The PDK used here is IHP SG13G2 with a modified .lib file: the timing, capacitance and power values were changed, while the .lef, .gds and wire RC files are unchanged. All results below are for the modified .lib, and differ from what the original PDK gives.

`src/rtl/seg_scan_mux_if.sv`:
```
// Bus between a word producer and the seg_scan_mux display scanner.
// The producer side (master) offers hex words with a valid/ready handshake
// and selects blanking. The scanner side (slave) returns the decoder nibble,
// the active-low digit enables and the frame pulse.
interface seg_scan_mux_if #(
    parameter int NUM_DIGITS = 4,
    parameter int DATA_W     = 16
);
    logic [DATA_W-1:0]     data_in;
    logic                  data_valid;
    logic                  data_ready;
    logic                  blank_en;
    logic [3:0]            digit_nibble;
    logic [NUM_DIGITS-1:0] anode_n;
    logic                  frame_start;

    modport master (
        output data_in,
        output data_valid,
        output blank_en,
        input  data_ready,
        input  digit_nibble,
        input  anode_n,
        input  frame_start
    );

    modport slave (
        input  data_in,
        input  data_valid,
        input  blank_en,
        output data_ready,
        output digit_nibble,
        output anode_n,
        output frame_start
    );
endinterface

```
`src/rtl/seg_scan_mux.sv`:
```
// Time-multiplexed scan controller for a common-anode 7-segment bank.
// Incoming words wait in a one-entry pending buffer and are committed to the
// display register only at frame boundaries, so a frame never tears. Each
// digit stays enabled for REFRESH_DIV clocks; digit 0 is the rightmost.
// DATA_W has to equal 4*NUM_DIGITS (one nibble per digit).
module seg_scan_mux #(
    parameter int NUM_DIGITS  = 4,
    parameter int DATA_W      = 16,
    parameter int REFRESH_DIV = 50000
) (
    input  logic          clk,
    input  logic          rst_n,
    seg_scan_mux_if.slave bus
);

    localparam int IDX_W = (NUM_DIGITS > 1) ? $clog2(NUM_DIGITS) : 1;
    localparam int DIV_W = (REFRESH_DIV > 1) ? $clog2(REFRESH_DIV) : 1;
    localparam logic [IDX_W-1:0] LAST_IDX = IDX_W'(NUM_DIGITS - 1);
    localparam logic [DIV_W-1:0] LAST_DIV = DIV_W'(REFRESH_DIV - 1);

    // Scan and buffer state
    logic [DIV_W-1:0]      r_div_cnt;
    logic [IDX_W-1:0]      r_idx;
    logic [DATA_W-1:0]     r_disp;
    logic [DATA_W-1:0]     r_pend;
    logic                  r_pend_full;

    // Registered outputs
    logic [3:0]            r_nibble;
    logic [NUM_DIGITS-1:0] r_anode_n;
    logic                  r_frame_edge;
    logic                  r_frame_start;

    // Combinational helpers
    logic                  w_tick;
    logic                  w_frame;
    logic                  w_capture;
    logic [NUM_DIGITS-1:0] w_upper_zero;
    logic                  w_blank_cur;
    logic [3:0]            w_nibble;
    logic [NUM_DIGITS-1:0] w_onehot;

    assign w_tick    = (r_div_cnt == LAST_DIV);
    assign w_frame   = w_tick && (r_idx == LAST_IDX);
    // Ready comes from registered state only, never from data_valid.
    assign w_capture = bus.data_valid && !r_pend_full;

    // w_upper_zero[k] is set when nibbles k..NUM_DIGITS-1 of the display are
    // all zero, i.e. digit k would be a leading zero.
    for (genvar k = 0; k < NUM_DIGITS; k++) begin : g_zero
        assign w_upper_zero[k] = (r_disp[DATA_W-1:4*k] == '0);
    end

    // Digit 0 is never blanked so a zero value still shows a single "0".
    assign w_blank_cur = bus.blank_en && (r_idx != '0) && w_upper_zero[r_idx];
    assign w_nibble    = r_disp[{r_idx, 2'b00} +: 4];
    assign w_onehot    = NUM_DIGITS'(1) << r_idx;

    // Refresh divider, digit index, pending buffer capture and frame commit.
    always_ff @(posedge clk or negedge rst_n) begin
        if (!rst_n) begin
            r_div_cnt   <= '0;
            r_idx       <= '0;
            r_disp      <= '0;
            r_pend      <= '0;
            r_pend_full <= 1'b0;
        end else begin
            r_div_cnt <= w_tick ? '0 : r_div_cnt + 1'b1;

            if (w_tick) begin
                r_idx <= (r_idx == LAST_IDX) ? '0 : r_idx + 1'b1;
            end

            // Commit and capture cannot coincide: capture needs an empty buffer.
            if (w_frame && r_pend_full) begin
                r_disp      <= r_pend;
                r_pend_full <= 1'b0;
            end else if (w_capture) begin
                r_pend      <= bus.data_in;
                r_pend_full <= 1'b1;
            end
        end
    end

    // Output registers, one clock behind idx/disp. The boundary is delayed
    // once more so the frame pulse coincides with digit 0 appearing on anode_n.
    always_ff @(posedge clk or negedge rst_n) begin
        if (!rst_n) begin
            r_nibble      <= 4'h0;
            r_anode_n     <= '1;
            r_frame_edge  <= 1'b0;
            r_frame_start <= 1'b0;
        end else begin
            r_nibble      <= w_nibble;
            r_anode_n     <= w_blank_cur ? '1 : ~w_onehot;
            r_frame_edge  <= w_frame;
            r_frame_start <= r_frame_edge;
        end
    end

    assign bus.data_ready   = ~r_pend_full;
    assign bus.digit_nibble = r_nibble;
    assign bus.anode_n      = r_anode_n;
    assign bus.frame_start  = r_frame_start;

endmodule

```
`src/flat_wrapper.sv`:
```
// flat-port wrapper written by rule: the top's interface ports become plain ports
module seg_scan_mux_flat 
#(
    parameter int NUM_DIGITS  = 4,
    parameter int DATA_W      = 16,
    parameter int REFRESH_DIV = 50000
)
  (clk, rst_n, bus_data_in, bus_data_valid, bus_blank_en, bus_data_ready, bus_digit_nibble, bus_anode_n, bus_frame_start);
  seg_scan_mux_if #(.NUM_DIGITS(NUM_DIGITS), .DATA_W(DATA_W)) bus_i ();
  input  logic clk;
  input  logic rst_n;
  input wire logic [$bits(bus_i.data_in)-1:0] bus_data_in;
  input wire logic [$bits(bus_i.data_valid)-1:0] bus_data_valid;
  input wire logic [$bits(bus_i.blank_en)-1:0] bus_blank_en;
  output wire logic [$bits(bus_i.data_ready)-1:0] bus_data_ready;
  output wire logic [$bits(bus_i.digit_nibble)-1:0] bus_digit_nibble;
  output wire logic [$bits(bus_i.anode_n)-1:0] bus_anode_n;
  output wire logic [$bits(bus_i.frame_start)-1:0] bus_frame_start;
  assign bus_i.data_in = bus_data_in;
  assign bus_i.data_valid = bus_data_valid;
  assign bus_i.blank_en = bus_blank_en;
  assign bus_data_ready = bus_i.data_ready;
  assign bus_digit_nibble = bus_i.digit_nibble;
  assign bus_anode_n = bus_i.anode_n;
  assign bus_frame_start = bus_i.frame_start;
  seg_scan_mux #(.NUM_DIGITS(NUM_DIGITS), .DATA_W(DATA_W), .REFRESH_DIV(REFRESH_DIV)) u_core (.clk(clk), .rst_n(rst_n), .bus(bus_i));
endmodule
```
`config.mk`:
```
export PLATFORM = ihp-sg13g2
export DESIGN_NAME = seg_scan_mux_flat
export DESIGN_NICKNAME = d
export VERILOG_FILES = /design/src/rtl/seg_scan_mux_if.sv /design/src/rtl/seg_scan_mux.sv /design/src/flat_wrapper.sv
export SDC_FILE = /design/constraint.sdc
export NUM_CORES = 1
export LEC_CHECK = 0
export ABC_CLOCK_PERIOD_IN_PS = 4100
export BUFFER_PORTS_ARGS = -buffer_cell sg13g2_buf_2
export CAP_MARGIN = 30
export CORE_ASPECT_RATIO = 1.75
export CORE_MARGIN = 20
export CORE_UTILIZATION = 47
export DETAILED_ROUTE_END_ITERATION = 12
export LIB_FILES = /design/modified/sg13g2_stdcell_typ_1p20V_25C.lib
export PLACE_DENSITY_LB_ADDON = 0.15
export SLEW_MARGIN = 20
export SYNTH_ARGS = -nofsm -noshare
export SYNTH_HDL_FRONTEND = slang
export SYNTH_SLANG_ARGS = --single-unit
```
`constraint.sdc`:
```
create_clock -name clk -period 4.1 [get_ports clk]
set_input_delay 0.41 -clock clk [delete_from_list [all_inputs] [get_ports clk]]
set_output_delay 0.41 -clock clk [all_outputs]
set_load 0.1 [all_outputs]
```
`ihp-sg13g2_excerpts/config.mk`:
```
# Excerpt of ihp-sg13g2/config.mk
# A value set with ?= is a default, which the design's own settings replace.
export DONT_USE_CELLS += \
sg13g2_lgcp_1 \
sg13g2_sighold \
sg13g2_slgcp_1 \
sg13g2_dfrbp_2
export IO_PLACER_V ?= Metal2
export IO_PLACER_H ?= Metal3
export MIN_ROUTING_LAYER    ?= Metal2
export MAX_ROUTING_LAYER    ?= Metal5
```
`ihp-sg13g2_excerpts/tech.lef`:
```
# Excerpt of ihp-sg13g2/lef/sg13g2_tech.lef
LAYER Metal1
  TYPE ROUTING ;
  DIRECTION HORIZONTAL ;
  PITCH 0.42 ;
  WIDTH 0.16 ;
END Metal1
LAYER Metal2
  TYPE ROUTING ;
  DIRECTION VERTICAL ;
  PITCH 0.48 ;
  WIDTH 0.20 ;
END Metal2
LAYER Metal3
  TYPE ROUTING ;
  DIRECTION HORIZONTAL ;
  PITCH 0.42 ;
  WIDTH 0.20 ;
END Metal3
LAYER Metal4
  TYPE ROUTING ;
  DIRECTION VERTICAL ;
  PITCH 0.48 ;
  WIDTH 0.20 ;
END Metal4
LAYER Metal5
  TYPE ROUTING ;
  DIRECTION HORIZONTAL ;
  PITCH 0.42 ;
  WIDTH 0.20 ;
END Metal5
# Excerpt of ihp-sg13g2/lef/sg13g2_stdcell.lef
SITE CoreSite
  CLASS CORE ;
  SIZE 0.48 BY 3.78 ;
END CoreSite
```
`ihp-sg13g2_excerpts/setRC.tcl`:
```
# Excerpt of ihp-sg13g2/setRC.tcl
# Resistance in kohm and capacitance in pF, per um of wire. Final timing uses extracted values instead.
set_layer_rc -layer Metal2 -resistance 2.53519E-03 -capacitance 1.69121E-04
set_layer_rc -layer Metal3 -resistance 1.54329E-03 -capacitance 1.82832E-04
set_layer_rc -layer Metal4 -resistance 6.31424E-04 -capacitance 1.66454E-04
set_layer_rc -layer Metal5 -resistance 6.84051E-04 -capacitance 8.57431E-05
set_wire_rc -signal -resistance 2.07259E-03 -capacitance 1.73072E-04
set_wire_rc -clock -resistance 2.48603E-03 -capacitance 1.44812E-04
```
`ihp-sg13g2_excerpts/modified/cells.lib`:
```
/* Modified .lib (not the original IHP SG13G2 values) */
/* Excerpt of the modified library that the flow read. It holds, for a selection of cell families,
   the type with the most instances after synthesis of the first run. Some cells of the worst setup
   path after synthesis of the first run are included. Some of that path's arcs have their delay
   table, with only the index points near the path's slews and loads. Where several tables fit an
   arc's edges, the slowest sets its delay; tables that set no delay on this path are left out.
   Further tables are examples, with their first few index points only. Everything else is left out.
   */
/* /design/modified/sg13g2_stdcell_typ_1p20V_25C.lib (modified) */
library (sg13g2_stdcell_typ_1p20V_25C) {
  delay_model : table_lookup;
  capacitive_load_unit (1,pf);
  leakage_power_unit : "1pW";
  time_unit : "1ns";
  voltage_unit : "1V";
  nom_voltage : 1.2;
  power_lut_template (POWER_7x7ds1) {
    variable_1 : input_transition_time;
    variable_2 : total_output_net_capacitance;
  }
  lu_table_template (TIMING_DELAY_7x7ds1) {
    variable_1 : input_net_transition;
    variable_2 : total_output_net_capacitance;
  }
  power_lut_template (passive_POWER_7x1ds1) {
    variable_1 : input_transition_time;
  }
  cell (sg13g2_a21oi_1) {
    area : 9.072;
    cell_leakage_power : 165.992;
    pin (Y) {
      direction : "output";
      function : "!((A1*A2)+B1)";
      max_capacitance : 0.3;
      timing () {
        related_pin : "A1";
        timing_sense : negative_unate;
        timing_type : combinational;
        cell_rise (TIMING_DELAY_7x7ds1) {
          index_1 ("0.0186, 0.0966, 0.174");
          index_2 ("0.001, 0.0234, 0.039");
          values ( \
            "0.0370591, 0.141175, 0.212301", \
            "0.0573918, 0.166818, 0.238279", \
            "0.0685219, 0.188377, 0.260747" \
          );
        }
      }
    }
    pin (A1) {
      direction : "input";
      capacitance : 0.0037674;
    }
    pin (A2) {
      direction : "input";
      capacitance : 0.00381186;
    }
    pin (B1) {
      direction : "input";
      capacitance : 0.00359786;
    }
  }
  cell (sg13g2_and4_1) {
    area : 14.5152;
    cell_leakage_power : 199.001;
    pin (X) {
      direction : "output";
      function : "(A*B*C*D)";
      max_capacitance : 0.3;
      timing () {
        related_pin : "A";
        timing_sense : positive_unate;
        timing_type : combinational;
        cell_rise (TIMING_DELAY_7x7ds1) {
          index_1 ("0.0186, 0.0966, 0.174");
          index_2 ("0.001, 0.0234, 0.039");
          values ( \
            "0.0853373, 0.147487, 0.181663", \
            "0.107895, 0.17056, 0.204675", \
            "0.126319, 0.189671, 0.224014" \
          );
        }
      }
    }
    pin (A) {
      direction : "input";
      capacitance : 0.00222758;
    }
    pin (B) {
      direction : "input";
      capacitance : 0.00234604;
    }
    pin (C) {
      direction : "input";
      capacitance : 0.00234172;
    }
    pin (D) {
      direction : "input";
      capacitance : 0.0023492;
    }
  }
  cell (sg13g2_buf_1) {
    area : 7.2576;
    cell_leakage_power : 136.793;
    pin (X) {
      direction : "output";
      function : "A";
      max_capacitance : 0.3;
    }
    pin (A) {
      direction : "input";
      capacitance : 0.00271607;
    }
  }
  cell (sg13g2_buf_16) {
    area : 45.36;
    pin (X) {
      direction : "output";
      function : "A";
      max_capacitance : 4.8;
      timing () {
        related_pin : "A";
        timing_sense : positive_unate;
        timing_type : combinational;
        cell_fall (TIMING_DELAY_7x7ds1) {
          index_1 ("0.0186, 0.0966, 0.174");
          index_2 ("0.001, 0.3744");
          values ( \
            "0.074485, 0.152881", \
            "0.118185, 0.198108", \
            "0.1472, 0.229532" \
          );
        }
      }
    }
    pin (A) {
      direction : "input";
      capacitance : 0.0204599;
    }
  }
  cell (sg13g2_dfrbpq_1) {
    area : 48.9888;
    cell_leakage_power : 541.147;
    pin (Q) {
      direction : "output";
      function : "IQ";
      max_capacitance : 0.3;
      timing () {
        related_pin : "CLK";
        timing_sense : non_unate;
        timing_type : rising_edge;
        cell_rise (TIMING_DELAY_7x7ds1) {
          index_1 ("0.0186, 0.0966");
          index_2 ("0.0234, 0.039");
          values ( \
            "0.21934, 0.262223", \
            "0.257105, 0.300103" \
          );
        }
      }
    }
    pin (CLK) {
      direction : "input";
      capacitance : 0.00365598;
      internal_power () {
        rise_power (passive_POWER_7x1ds1) {
          index_1 ("0.0186, 0.0966");
          values ( \
            "0.0182272, 0.0175898" \
          );
        }
      }
    }
    pin (D) {
      direction : "input";
      capacitance : 0.0018739;
    }
    pin (RESET_B) {
      direction : "input";
      capacitance : 0.00671439;
    }
    ff (IQ,IQN) {
      clear : "RESET_B'";
      clocked_on : "CLK";
      next_state : "D";
    }
  }
  cell (sg13g2_inv_1) {
    area : 5.4432;
    cell_leakage_power : 63.0032;
    pin (Y) {
      direction : "output";
      function : "!(A)";
      max_capacitance : 0.3;
      timing () {
        related_pin : "A";
        timing_sense : negative_unate;
        timing_type : combinational;
        cell_rise (TIMING_DELAY_7x7ds1) {
          index_1 ("0.0186, 0.0966");
          index_2 ("0.001, 0.0234");
          values ( \
            "0.0294075, 0.121403", \
            "0.0569618, 0.182152" \
          );
        }
      }
    }
    pin (A) {
      direction : "input";
      capacitance : 0.00392841;
    }
  }
  cell (sg13g2_mux2_1) {
    area : 18.144;
    cell_leakage_power : 290.68;
    pin (X) {
      direction : "output";
      function : "(!S*A0)+(S*A1)";
      max_capacitance : 0.3;
      timing () {
        related_pin : "S";
        timing_sense : negative_unate;
        timing_type : combinational;
        when : "(A0 * !A1)";
        cell_rise (TIMING_DELAY_7x7ds1) {
          index_1 ("0.0186, 0.0966");
          index_2 ("0.001, 0.0234, 0.039");
          values ( \
            "0.116718, 0.186652, 0.230772", \
            "0.150352, 0.220391, 0.264525" \
          );
        }
      }
      internal_power () {
        related_pin : "S";
        rise_power (POWER_7x7ds1) {
          index_1 ("0.0186, 0.0966, 0.174");
          index_2 ("0.001, 0.0234");
          values ( \
            "0.0145228, 0.0151318", \
            "0.0143767, 0.0149548", \
            "0.0143268, 0.0147916" \
          );
        }
      }
    }
    pin (A0) {
      direction : "input";
      capacitance : 0.00330885;
    }
    pin (A1) {
      direction : "input";
      capacitance : 0.00343269;
    }
    pin (S) {
      direction : "input";
      capacitance : 0.00600987;
    }
  }
  cell (sg13g2_nand3_1) {
    area : 9.072;
    cell_leakage_power : 81.9537;
    pin (Y) {
      direction : "output";
      function : "!(A*B*C)";
      max_capacitance : 0.3;
    }
    pin (A) {
      direction : "input";
      capacitance : 0.00354212;
    }
    pin (B) {
      direction : "input";
      capacitance : 0.00370167;
    }
    pin (C) {
      direction : "input";
      capacitance : 0.00366438;
    }
  }
  cell (sg13g2_nand4_1) {
    area : 10.8864;
    pin (Y) {
      direction : "output";
      function : "!(A*B*C*D)";
      max_capacitance : 0.3;
      timing () {
        related_pin : "B";
        timing_sense : negative_unate;
        timing_type : combinational;
        cell_fall (TIMING_DELAY_7x7ds1) {
          index_1 ("0.0966, 0.174");
          index_2 ("0.001, 0.0234, 0.039");
          values ( \
            "0.124294, 0.359968, 0.517324", \
            "0.147886, 0.398842, 0.557354" \
          );
        }
      }
      timing () {
        related_pin : "D";
        timing_sense : negative_unate;
        timing_type : combinational;
        cell_fall (TIMING_DELAY_7x7ds1) {
          index_1 ("0.0966, 0.174, 0.3294, 0.6408");
          index_2 ("0.001, 0.0234, 0.039");
          values ( \
            "0.139256, 0.371181, 0.528506", \
            "0.16192, 0.401198, 0.559212", \
            "0.195187, 0.453139, 0.615126", \
            "0.240172, 0.540643, 0.713729" \
          );
        }
      }
    }
    pin (A) {
      direction : "input";
      capacitance : 0.00353137;
    }
    pin (B) {
      direction : "input";
      capacitance : 0.00370272;
    }
    pin (C) {
      direction : "input";
      capacitance : 0.00372576;
    }
    pin (D) {
      direction : "input";
      capacitance : 0.00368919;
    }
  }
  cell (sg13g2_nor2_1) {
    area : 7.2576;
    cell_leakage_power : 92.8743;
    pin (Y) {
      direction : "output";
      function : "!(A+B)";
      max_capacitance : 0.3;
    }
    pin (A) {
      direction : "input";
      capacitance : 0.00328393;
    }
    pin (B) {
      direction : "input";
      capacitance : 0.00315258;
    }
  }
  cell (sg13g2_nor4_2) {
    area : 21.7728;
    pin (Y) {
      direction : "output";
      function : "!(A+B+C+D)";
      max_capacitance : 0.6;
      timing () {
        related_pin : "C";
        timing_sense : negative_unate;
        timing_type : combinational;
        cell_rise (TIMING_DELAY_7x7ds1) {
          index_1 ("0.174, 0.3294");
          index_2 ("0.001, 0.0468, 0.078");
          values ( \
            "0.123215, 0.391902, 0.566027", \
            "0.144673, 0.438163, 0.613922" \
          );
        }
      }
    }
    pin (A) {
      direction : "input";
      capacitance : 0.00621959;
    }
    pin (B) {
      direction : "input";
      capacitance : 0.00617453;
    }
    pin (C) {
      direction : "input";
      capacitance : 0.00612582;
    }
    pin (D) {
      direction : "input";
      capacitance : 0.00597669;
    }
  }
  cell (sg13g2_or2_1) {
    area : 9.072;
    cell_leakage_power : 160.853;
    pin (X) {
      direction : "output";
      function : "(A+B)";
      max_capacitance : 0.3;
      timing () {
        related_pin : "A";
        timing_sense : positive_unate;
        timing_type : combinational;
        cell_rise (TIMING_DELAY_7x7ds1) {
          index_1 ("0.0186, 0.0966, 0.174");
          index_2 ("0.001, 0.0234, 0.039");
          values ( \
            "0.0670764, 0.145586, 0.197271", \
            "0.111301, 0.190433, 0.242182", \
            "0.139821, 0.219988, 0.271688" \
          );
        }
      }
    }
    pin (A) {
      direction : "input";
      capacitance : 0.00241938;
    }
    pin (B) {
      direction : "input";
      capacitance : 0.00225118;
    }
  }
  cell (sg13g2_xnor2_1) {
    area : 14.5152;
    cell_leakage_power : 198.662;
    pin (Y) {
      direction : "output";
      function : "!(A^B)";
      max_capacitance : 0.3;
      timing () {
        related_pin : "A";
        timing_sense : non_unate;
        timing_type : combinational;
        cell_rise (TIMING_DELAY_7x7ds1) {
          index_1 ("0.0186, 0.0966");
          index_2 ("0.001, 0.0234");
          values ( \
            "0.0429729, 0.147268", \
            "0.0647309, 0.172681" \
          );
        }
      }
      internal_power () {
        related_pin : "B";
        rise_power (POWER_7x7ds1) {
          index_1 ("0.0186, 0.0966");
          index_2 ("0.001, 0.0234, 0.039");
          values ( \
            "0.0143184, 0.0142589, 0.013934", \
            "0.0137114, 0.0139952, 0.0139263" \
          );
        }
      }
    }
    pin (A) {
      direction : "input";
      capacitance : 0.00601532;
    }
    pin (B) {
      direction : "input";
      capacitance : 0.00544449;
    }
  }
}
```
The following results are with the modified .lib, not the original.
Word level (Yosys, flattened, before mapping). Cells that the tools add are included.

Add/sub/neg operators: 2. $lt $le $gt $ge: 1. Equality and inequality tests: 2. Shift-type cells: 2. Multiplexer cells: 7. Bitwise logic cells: 3. Reduce and logical (&&, ||, !) cells: 13.

Operator list (number): 16-bit by 1-bit adder with 16-bit output (second input constant) (1); 16-bit equality test (second input constant) (1); 16-bit zero test (1); 16-bit two-way mux (1); 16-bit by 5-bit indexed part select with 4-bit output (1); 12-bit zero test (1); 8-bit zero test (1); 1-bit logical AND (5); 4-bit zero test (1); 4-bit two-way mux (1); 4-bit NOT (1); 2-bit nonzero test (2); 1-bit by 2-bit left shift with 4-bit output (first input constant) (1); 2-bit by 3-bit < comparator with 1-bit output (second input constant) (1); 1-bit two-way mux (3); 2-bit by 1-bit adder with 2-bit output (second input constant) (1); 1-bit binary-select mux with 2-bit select (1); 2-bit equality test (second input constant) (1); 2-bit two-way mux (1); 1-bit NOT (2); 2-bit AND reduction (1); 1-bit zero test (1).

Register bits: 61. Bits of input ports: 20. Word-level logic and storage cells: 39.

Longest topological paths before layout. Gate-level depths: netlist of the first run.

Word-level depth: 5. Depth in mapped cells: 7.

Worst setup path before layout of the first run. Ideal clock, no wire load.

Path type: reg2reg. Start: register u_core.r_div_cnt[0]. End: register u_core.r_disp[12]. Data arrival time: 1.388 ns. Required time: 3.983 ns. Setup slack: 2.594 ns. Cell stages (with the launch flop): 7. Path buffers: 2. Clock period less this slack: 1.506 ns. Cells stage by stage: dfrbpq_1 nand4_1 nor4_2 nand4_1 buf_4 buf_16 mux2_1.

Longest elaborated chain between the ends: 3.

Ends and longest elaborated chain: from (decl) (line seg_scan_mux.sv:22) `logic [DIV_W-1:0] r_div_cnt;`; from (signal assigned) (line seg_scan_mux.sv:68) `r_div_cnt <= w_tick ? '0 : r_div_cnt + 1'b1;`; 16-bit equality test (line seg_scan_mux.sv:43) `assign w_tick = (r_div_cnt == LAST_DIV);`; 1-bit logical AND (line seg_scan_mux.sv:44) `assign w_frame = w_tick && (r_idx == LAST_IDX);`; 1-bit logical AND (line seg_scan_mux.sv:75) `if (w_frame && r_pend_full) begin`; to (signal assigned) (line seg_scan_mux.sv:76) `r_disp <= r_pend;`; to (decl) (line seg_scan_mux.sv:24) `logic [DATA_W-1:0] r_disp;`.

Every way passes these cells. A chain may end at the register's enable or synchronous reset.

Worst setup path in the final report of the first run.
Start: register u_core.r_div_cnt[0]. End: register u_core.r_disp[15].

Same word-level chain as after synthesis.

Cells and area after synthesis of the first run, for the excerpt's cell types.
Instances and area: dfrbpq_1 (number 61, area of all instances 2988.3 um^2); mux2_1 (number 32, area of all instances 580.6 um^2); inv_1 (number 13, area of all instances 70.8 um^2); xnor2_1 (number 11, area of all instances 159.7 um^2); nand3_1 (number 8, area of all instances 72.6 um^2); nor2_1 (number 8, area of all instances 58.1 um^2); or2_1 (number 4, area of all instances 36.3 um^2); buf_1 (number 4, area of all instances 29.0 um^2); and4_1 (number 3, area of all instances 43.5 um^2); nand4_1 (number 3, area of all instances 32.7 um^2); a21oi_1 (number 3, area of all instances 27.2 um^2); nor4_2 (number 2, area of all instances 43.5 um^2); buf_16 (number 1, area of all instances 45.4 um^2); types not in the excerpt (12) (number 34, area of all instances 462.7 um^2); total (number 187, area of all instances 4650.3 um^2).

Slew, load and delay along the worst setup path after synthesis of the first run. Ideal clock, no wire load.

Path type: reg2reg. Launch clock arrival: 0.0000 ns.

Arc by arc: dfrbpq_1 (timing arc CLK to Q, edges rise to rise, input transition 0.0000 ns, output load 0.0234 pF, cell delay 0.2104 ns); nand4_1 (timing arc B to Y, edges rise to fall, input transition 0.1022 ns, output load 0.0192 pF, cell delay 0.3188 ns); nor4_2 (timing arc C to Y, edges fall to rise, input transition 0.3111 ns, output load 0.0154 pF, cell delay 0.2333 ns); nand4_1 (timing arc D to Y, edges rise to fall, input transition 0.2034 ns, output load 0.0042 pF, cell delay 0.2035 ns); buf_4 (timing arc A to X, edges fall to fall, input transition 0.1241 ns, output load 0.0618 pF, cell delay 0.1793 ns); buf_16 (timing arc A to X, edges fall to fall, input transition 0.0742 ns, output load 0.0560 pF, cell delay 0.1173 ns); mux2_1 (timing arc S to X, edges fall to rise, input transition 0.0332 ns, output load 0.0019 pF, cell delay 0.1257 ns).

Data arrival time: 1.3883 ns. Required time: 3.9825 ns. Setup slack: 2.5942 ns.

The following results are with the modified .lib, not the original.
==> results.yml, run 1 <==
outcome:
  outcome: "finished, violations left"
  violations: "fanout limit"
grt:
  grt_antenna_before_repair: 0
  grt_pass1_vias: 1648
  overflow: 0
  globalRouteTotalUtil: 0.0554
  grt_pass1_wl_um: 11100
  grt_max_degree: 17
run:
  maxCapViolCount: 0
floorplanning:
  rows: 34
  taps: 0
  coreArea_um2: 9620
  dieArea_um2: 19800
  die_y_um: 172
  start_util: 0.483
  fp.dieW_um: 115
  io_pins: 30
synth:
  avgSynthCellArea_um2: 24.9
  ys_types: 25
  ys_top_cells_by_area: "dfrbpq_1 (64%), mux2_1 (12%), xnor2_1 (3.4%)"
  ys_ff_latch: 61
  syn_nets: 207
  yosys.area.top_type: "dfrbpq_1"
  synth-seq-area-share: 0.643
  netlist_area_um2: 4650
  synthCells: 187
  yosysWarnings: 1
  synth_top_area_frac: 0.643
clock_network:
  htreeDepth: 4
  cts-resized-gates: 0
  clk_latency_ns: 0.43
  numClockSinks: 61
  numCtsBuffers: 17
  clockRootBuffer: "buf_4"
  clk_pin_slew_worst_paths_ns: 0.04
  tritoncts: "built"
  cts_max_path_buffers: 2
  ctsHoldBuffers: 0
  cts_setup_buffers: 0
place:
  place_hpwl_um: 5610
  gp_congestion: 0.486
  port_buffers: 29
routing:
  via_count: 1577
  wl_metal3_um: 2530
  drt_wl_total_um: 7140
  ant_nets: 0
  routed_via_density: 6.49
  drt_iter0_markers: 96
  wl_per_cell_um: 29.4
  dr.pass1.iters: 4
  wirelength_metal2_um: 4410
  drc: 0
  route.metal4.wl_um: 199
timing:
  worstMarginPinSlew_ns: 0.535
  drv_fanout: 1
  max_freq_mhz: 429
  relSlewSlack: 0.787
  setup-violations-final: 0
  fin_skew_ns: 0.00295
  hold_viol: 0
  finalCritPeriodShare: 0.568
  setup_tns_ns: 0
  drv_slew: 0
  rsz0062_at_grt: "false"
  period_needed_ns: 2.33
pwr:
  ir_drop_uv: 3890
  leakagePower_nw: 348
  powerDensity_nw_per_um2: 396
critical_path:
  end_kind: "register"
  cp-start-kind: "register"
  critPathArrivalTime_ns: 2.64
  cp_top_family: "simple AND/OR/NAND/NOR gates"
  slowest_stage: "nand4_1"
  crit_type: "reg2reg"
  cpPeakStageDelay_ns: 0.55
  critPathMaxFanout: 8
  critPathRequiredTime_ns: 4.41
  path_cells: "nand4_1 > nor4_2 > nand4_1 > buf_1 > buf_1 > mux2_1"
  cp.buffers_inverters: 2
finish:
  diodes: 0
  drive_gt1_frac: 0.198
  fin_nets: 262
  syn2layout_area_growth_pct: 14.5
  utilization: 0.553
worst_hold_path:
  hp-class: "in2reg"
## power by group
group	switching, W	internal, W
clock	0.000190	0.000521
combinational	0.0000140	0.0000243
sequential	0.00000859	0.00135
## synth_stat cells (all sizes together)
| master | n |
|---|---|
| nor2b | 1 |
| nand3 | 8 |
| xor2 | 4 |
| and4 | 3 |
| a221oi | 2 |
| inv | 13 |
| dfrbpq | 61 |
| mux4 | 4 |
| and2 | 2 |
| nor4 | 7 |
| nand2b | 2 |
| or2 | 4 |
| nor2 | 8 |
| nand2 | 8 |
| nand4 | 3 |
| xnor2 | 11 |
| nor3 | 3 |
| a21oi | 3 |
| buf | 7 |
| or4 | 1 |
| mux2 | 32 |
## stage by stage
step	worst slack (ns)	total power, W	hold WS [ns]	instances	instance area (um2)
floorplan	2.59	0.00139	0.183	187	4650
CTS	1.74	0.00212	0.109	243	5330
finish	1.77	0.00211	0.126	243	5330
detailed placement	1.76	0.00141	0.189	223	4920
global placement	1.87	0.00141	0.184	223	4920
global route	1.60	0.00214	0.0962	243	5330
## path summary, 6_finish.rpt
check                                              start                              endpoint  slack, ns  cells past startpoint
setup / recovery           u_core.r_div_cnt[0]$_DFF_PN0_         u_core.r_disp[15]$_DFFE_PN0P_       1.77                      6
hold / removal                              bus_blank_en       u_core.bus.anode_n[3]$_DFF_PN1_       0.13                      2
setup reg to reg           u_core.r_div_cnt[0]$_DFF_PN0_         u_core.r_disp[15]$_DFFE_PN0P_       1.77                      6
hold reg to reg            u_core.r_frame_edge$_DFF_PN0_      u_core.bus.frame_start$_DFF_PN0_       0.20                      0
max in group asynchronous                          rst_n  u_core.bus.digit_nibble[1]$_DFF_PN0_       2.85                      4
min in group asynchronous                          rst_n          u_core.r_pend[2]$_DFFE_PN0P_       0.25                      1
## registers in the layout, indices dropped and copies added (netlist names)
signal                   cells
u_core.bus.anode_n           4
u_core.bus.digit_nibble      4
u_core.bus.frame_start       1
u_core.r_disp               16
u_core.r_div_cnt            16
u_core.r_frame_edge          1
u_core.r_idx                 2
u_core.r_pend               16
u_core.r_pend_full           1
## final cells by class
| type | count | area [um2] |
|---|---|---|
| flip-flops and latches | 61 | 2990 |
| clock inverters | 3 | 16.3 |
| repair buffers | 43 | 365 |
| multi-input cells | 106 | 1490 |
| fillers | 511 | 4300 |
| clock buffers | 17 | 392 |
| inverters | 13 | 70.8 |
## logic make-up after synthesis
kind of cell,Yosys count,share of synthesized area
AOI/OAI and AO/OA,5,0.0121
xor gates and xnor gates,15,0.0468
buffers and inverters,20,0.0363
DFF,61,0.643
muxes,36,0.158
and+or+nand+nor,50,0.105
## routing by layer
metal,vias up,global-route usage,part of all wire
Metal1,821,-,-
Metal2,724,0.164,0.62
Metal3,32,0.0685,0.35
Metal4,0,0,0.028
Metal5,-,0,0
## cells in the final DEF, fill, tap and decap left out, drive strengths merged
master	count
nor4	7
nor3	3
inv	16
nand2	8
a221oi	2
xnor2	11
buf	60
nand3	8
and2	2
xor2	4
nor2	8
mux4	4
a21oi	3
or4	1
dfrbpq	61
mux2	32
nor2b	1
nand2b	2
or2	4
and4	3
nand4	3
Note: power is estimated with default switching activity, not from simulation.
==> run 2, diff against run 1 <==
ABC_CLOCK_PERIOD_IN_PS = 2000   (was 4100)
clock period = 2 ns   (was 4.1 ns; I/O delays follow)
The following results are with the modified .lib, not the original.
==> results.yml, run 2 (synthesis gave the netlist of run 1 again) <==
clock_network:
  tritoncts: "built"
  htreeDepth: 4
  clk_pin_slew_worst_paths_ns: 0.04
  numClockSinks: 61
  cts_max_path_buffers: 2
  numCtsBuffers: 17
  clockRootBuffer: "buf_4"
  cts-resized-gates: 0
  clk_latency_ns: 0.43
pwr:
  power_frac_clock: 0.335
  p_int_w: 0.00392
  leakagePower_nw: 334
  powerDensity_nw_per_um2: 768
  combPwrFrac: 0.027
  ir_drop_uv: 9980
  p_seq_frac: 0.638
  swShare: 0.101
  power.switching_w: 0.000438
worst_hold_path:
  hold_start: "bus_data_valid"
  hold_end: "u_core.r_pend_full$_DFFE_PN0P_"
  holdPathStages: 3
  hp-class: "in2reg"
floorplanning:
  coreArea_um2: 9620
  io_pins: 30
  taps: 0
  start_util: 0.483
  rows: 34
  fp.dieW_um: 115
  die_y_um: 172
  dieArea_um2: 19800
critical_path:
  cp-start-kind: "register"
  cpMostUsedCell: "nand4_1"
  crit_type: "reg2reg"
  path_cells: "nand4_1 > nor4_2 > nand4_1 > buf_1 > mux2_1"
  critPathMaxFanout: 7
  rrSetupSlack_ns: 0.34
  cpPeakStageDelay_ns: 0.31
  r2r_end: "u_core.r_disp[12]$_DFFE_PN0P_"
  ff2ff_path_depth: 5
  slowest_stage: "nand4_1"
  critPathRequiredTime_ns: 2.32
  critPathArrivalTime_ns: 1.98
  rr_startpoint: "u_core.r_div_cnt[0]$_DFF_PN0_"
  end_kind: "register"
finish:
  mostFrequentLayoutCells: "dfrbpq_1 (61), mux2_1 (32), buf_2 (31)"
  postLayoutCellArea_um2: 5670
  diodes: 0
  biggestRegsByFlops: "u_core.r_disp: 16 flops, u_core.r_div_cnt: 16 flops, u_core.r_pend: 16 flops"
  num-fill-cells: 478
  seq_area_um2: 2990
  fin_cells: 268
  drive_gt1_frac: 0.187
  syn2layout_area_growth_pct: 22.0
  multiInputGateArea_um2: 1490
  fin_nets: 287
  layout_commonest_cell: "dfrbpq_1"
routing:
  drt_wl_total_um: 7180
  drc: 0
  dr.pass1.iters: 4
  routed_via_density: 5.96
  via_count: 1597
  ant_nets: 0
  drt_iter0_markers: 81
  wl_per_cell_um: 26.8
place:
  placed_cell_area_um2: 4970
  place_hpwl_um: 5540
  place_ws_ns: 0.327
  gp_congestion: 0.482
  placed_cells: 230
  port_buffers: 29
timing:
  rsz0062_at_grt: "false"
  hold_viol: 0
  finalCritPeriodShare: 0.832
  setup-violations-final: 0
  fin_skew_ns: 0.00371
  drv_fanout: 1
  period_needed_ns: 1.66
  setup_tns_ns: 0
  worstMarginPinSlew_ns: 0.432
  setup_slack_ns: 0.335
  drv_slew: 0
  max_freq_mhz: 601
  relSlewSlack: 0.828
grt:
  grt_max_degree: 17
  grt_pass1_vias: 1689
  busiest_layer: "Metal2"
  metal2_usage: 0.165
  grt_antenna_before_repair: 0
  grtUsagemetal3: 0.0723
  use_metal4: 0
  overflow: 0
  globalRouteTotalUtil: 0.0568
  grt_pass1_wl_um: 11500
outcome:
  outcome: "finished, violations left"
  violations: "fanout limit"
run:
  maxCapViolCount: 0
## run 2: cell types whose count changed in the layout (fill, tap and decap cells not counted), sizes merged
cell         change
dlygate4sd3     +18
buf              +7
## run 2: per-stage QoR
stage	total power, W	utilization	hold WS, ns
after CTS	0.00438	0.588	0.00395
after detailed placement	0.00290	0.517	0.184
after global placement	0.00289	0.517	0.185
after floorplan	0.00284	-	0.183
final	0.00436	0.590	0.0217
after global routing	0.00444	0.590	0.00652
## run 2: critical path: cells and delay by family (launching register included)
family | cells | cell delay [ns]
flip-flops | 1 | 0.25
buffers and inverters | 1 | 0.28
multiplexers | 1 | 0.19
AND/OR/NAND/NOR | 3 | 0.83
## run 2: power by group through the flow
| stage | registers [W] | clock network (W) | logic [W] |
|---|---|---|---|
| detailed placement | 0.00281 | 0 | 0.0000818 |
| finish | 0.00278 | 0.00146 | 0.000118 |
| global placement | 0.00281 | 0 | 0.0000798 |
| global route | 0.00278 | 0.00153 | 0.000125 |
| CTS | 0.00278 | 0.00148 | 0.000117 |
| floorplan | 0.00281 | 0 | 0.0000324 |
## run 2: area by class of cell
type | count | share of cell area
Inverter | 13 | 0.0125
Multi-Input combinational cell | 106 | 0.263
Sequential cell | 61 | 0.527
Clock buffer | 17 | 0.0691
Clock inverter | 3 | 0.00288
Timing Repair Buffer | 68 | 0.126
## run 2: worst max-delay path by stage
stage,start,endpoint,slack (ns),cells after the start
floorplan,u_core.r_div_cnt[0]$_DFF_PN0_,u_core.r_disp[12]$_DFFE_PN0P_,0.49,6
global placement,u_core.r_div_cnt[0]$_DFF_PN0_,u_core.r_disp[13]$_DFFE_PN0P_,0.43,5
detailed placement,u_core.r_div_cnt[0]$_DFF_PN0_,u_core.r_disp[12]$_DFFE_PN0P_,0.33,5
CTS,u_core.r_div_cnt[0]$_DFF_PN0_,u_core.r_disp[12]$_DFFE_PN0P_,0.31,5
global route,u_core.r_div_cnt[0]$_DFF_PN0_,u_core.r_disp[12]$_DFFE_PN0P_,0.15,5
finish,u_core.r_div_cnt[0]$_DFF_PN0_,u_core.r_disp[12]$_DFFE_PN0P_,0.34,5
## run 2: repair_timing
action / 4_1_cts / 5_1_grt
hold endpoints to repair: 17 / 3
setup buffers: 0 / 0
hold buffers: 17 / 1
## run 2: layer usage
metal,vias to the layer above,wire length (um)
Metal1,870,-
Metal2,710,4530
Metal3,17,2590
Metal4,0,59
Metal5,-,0
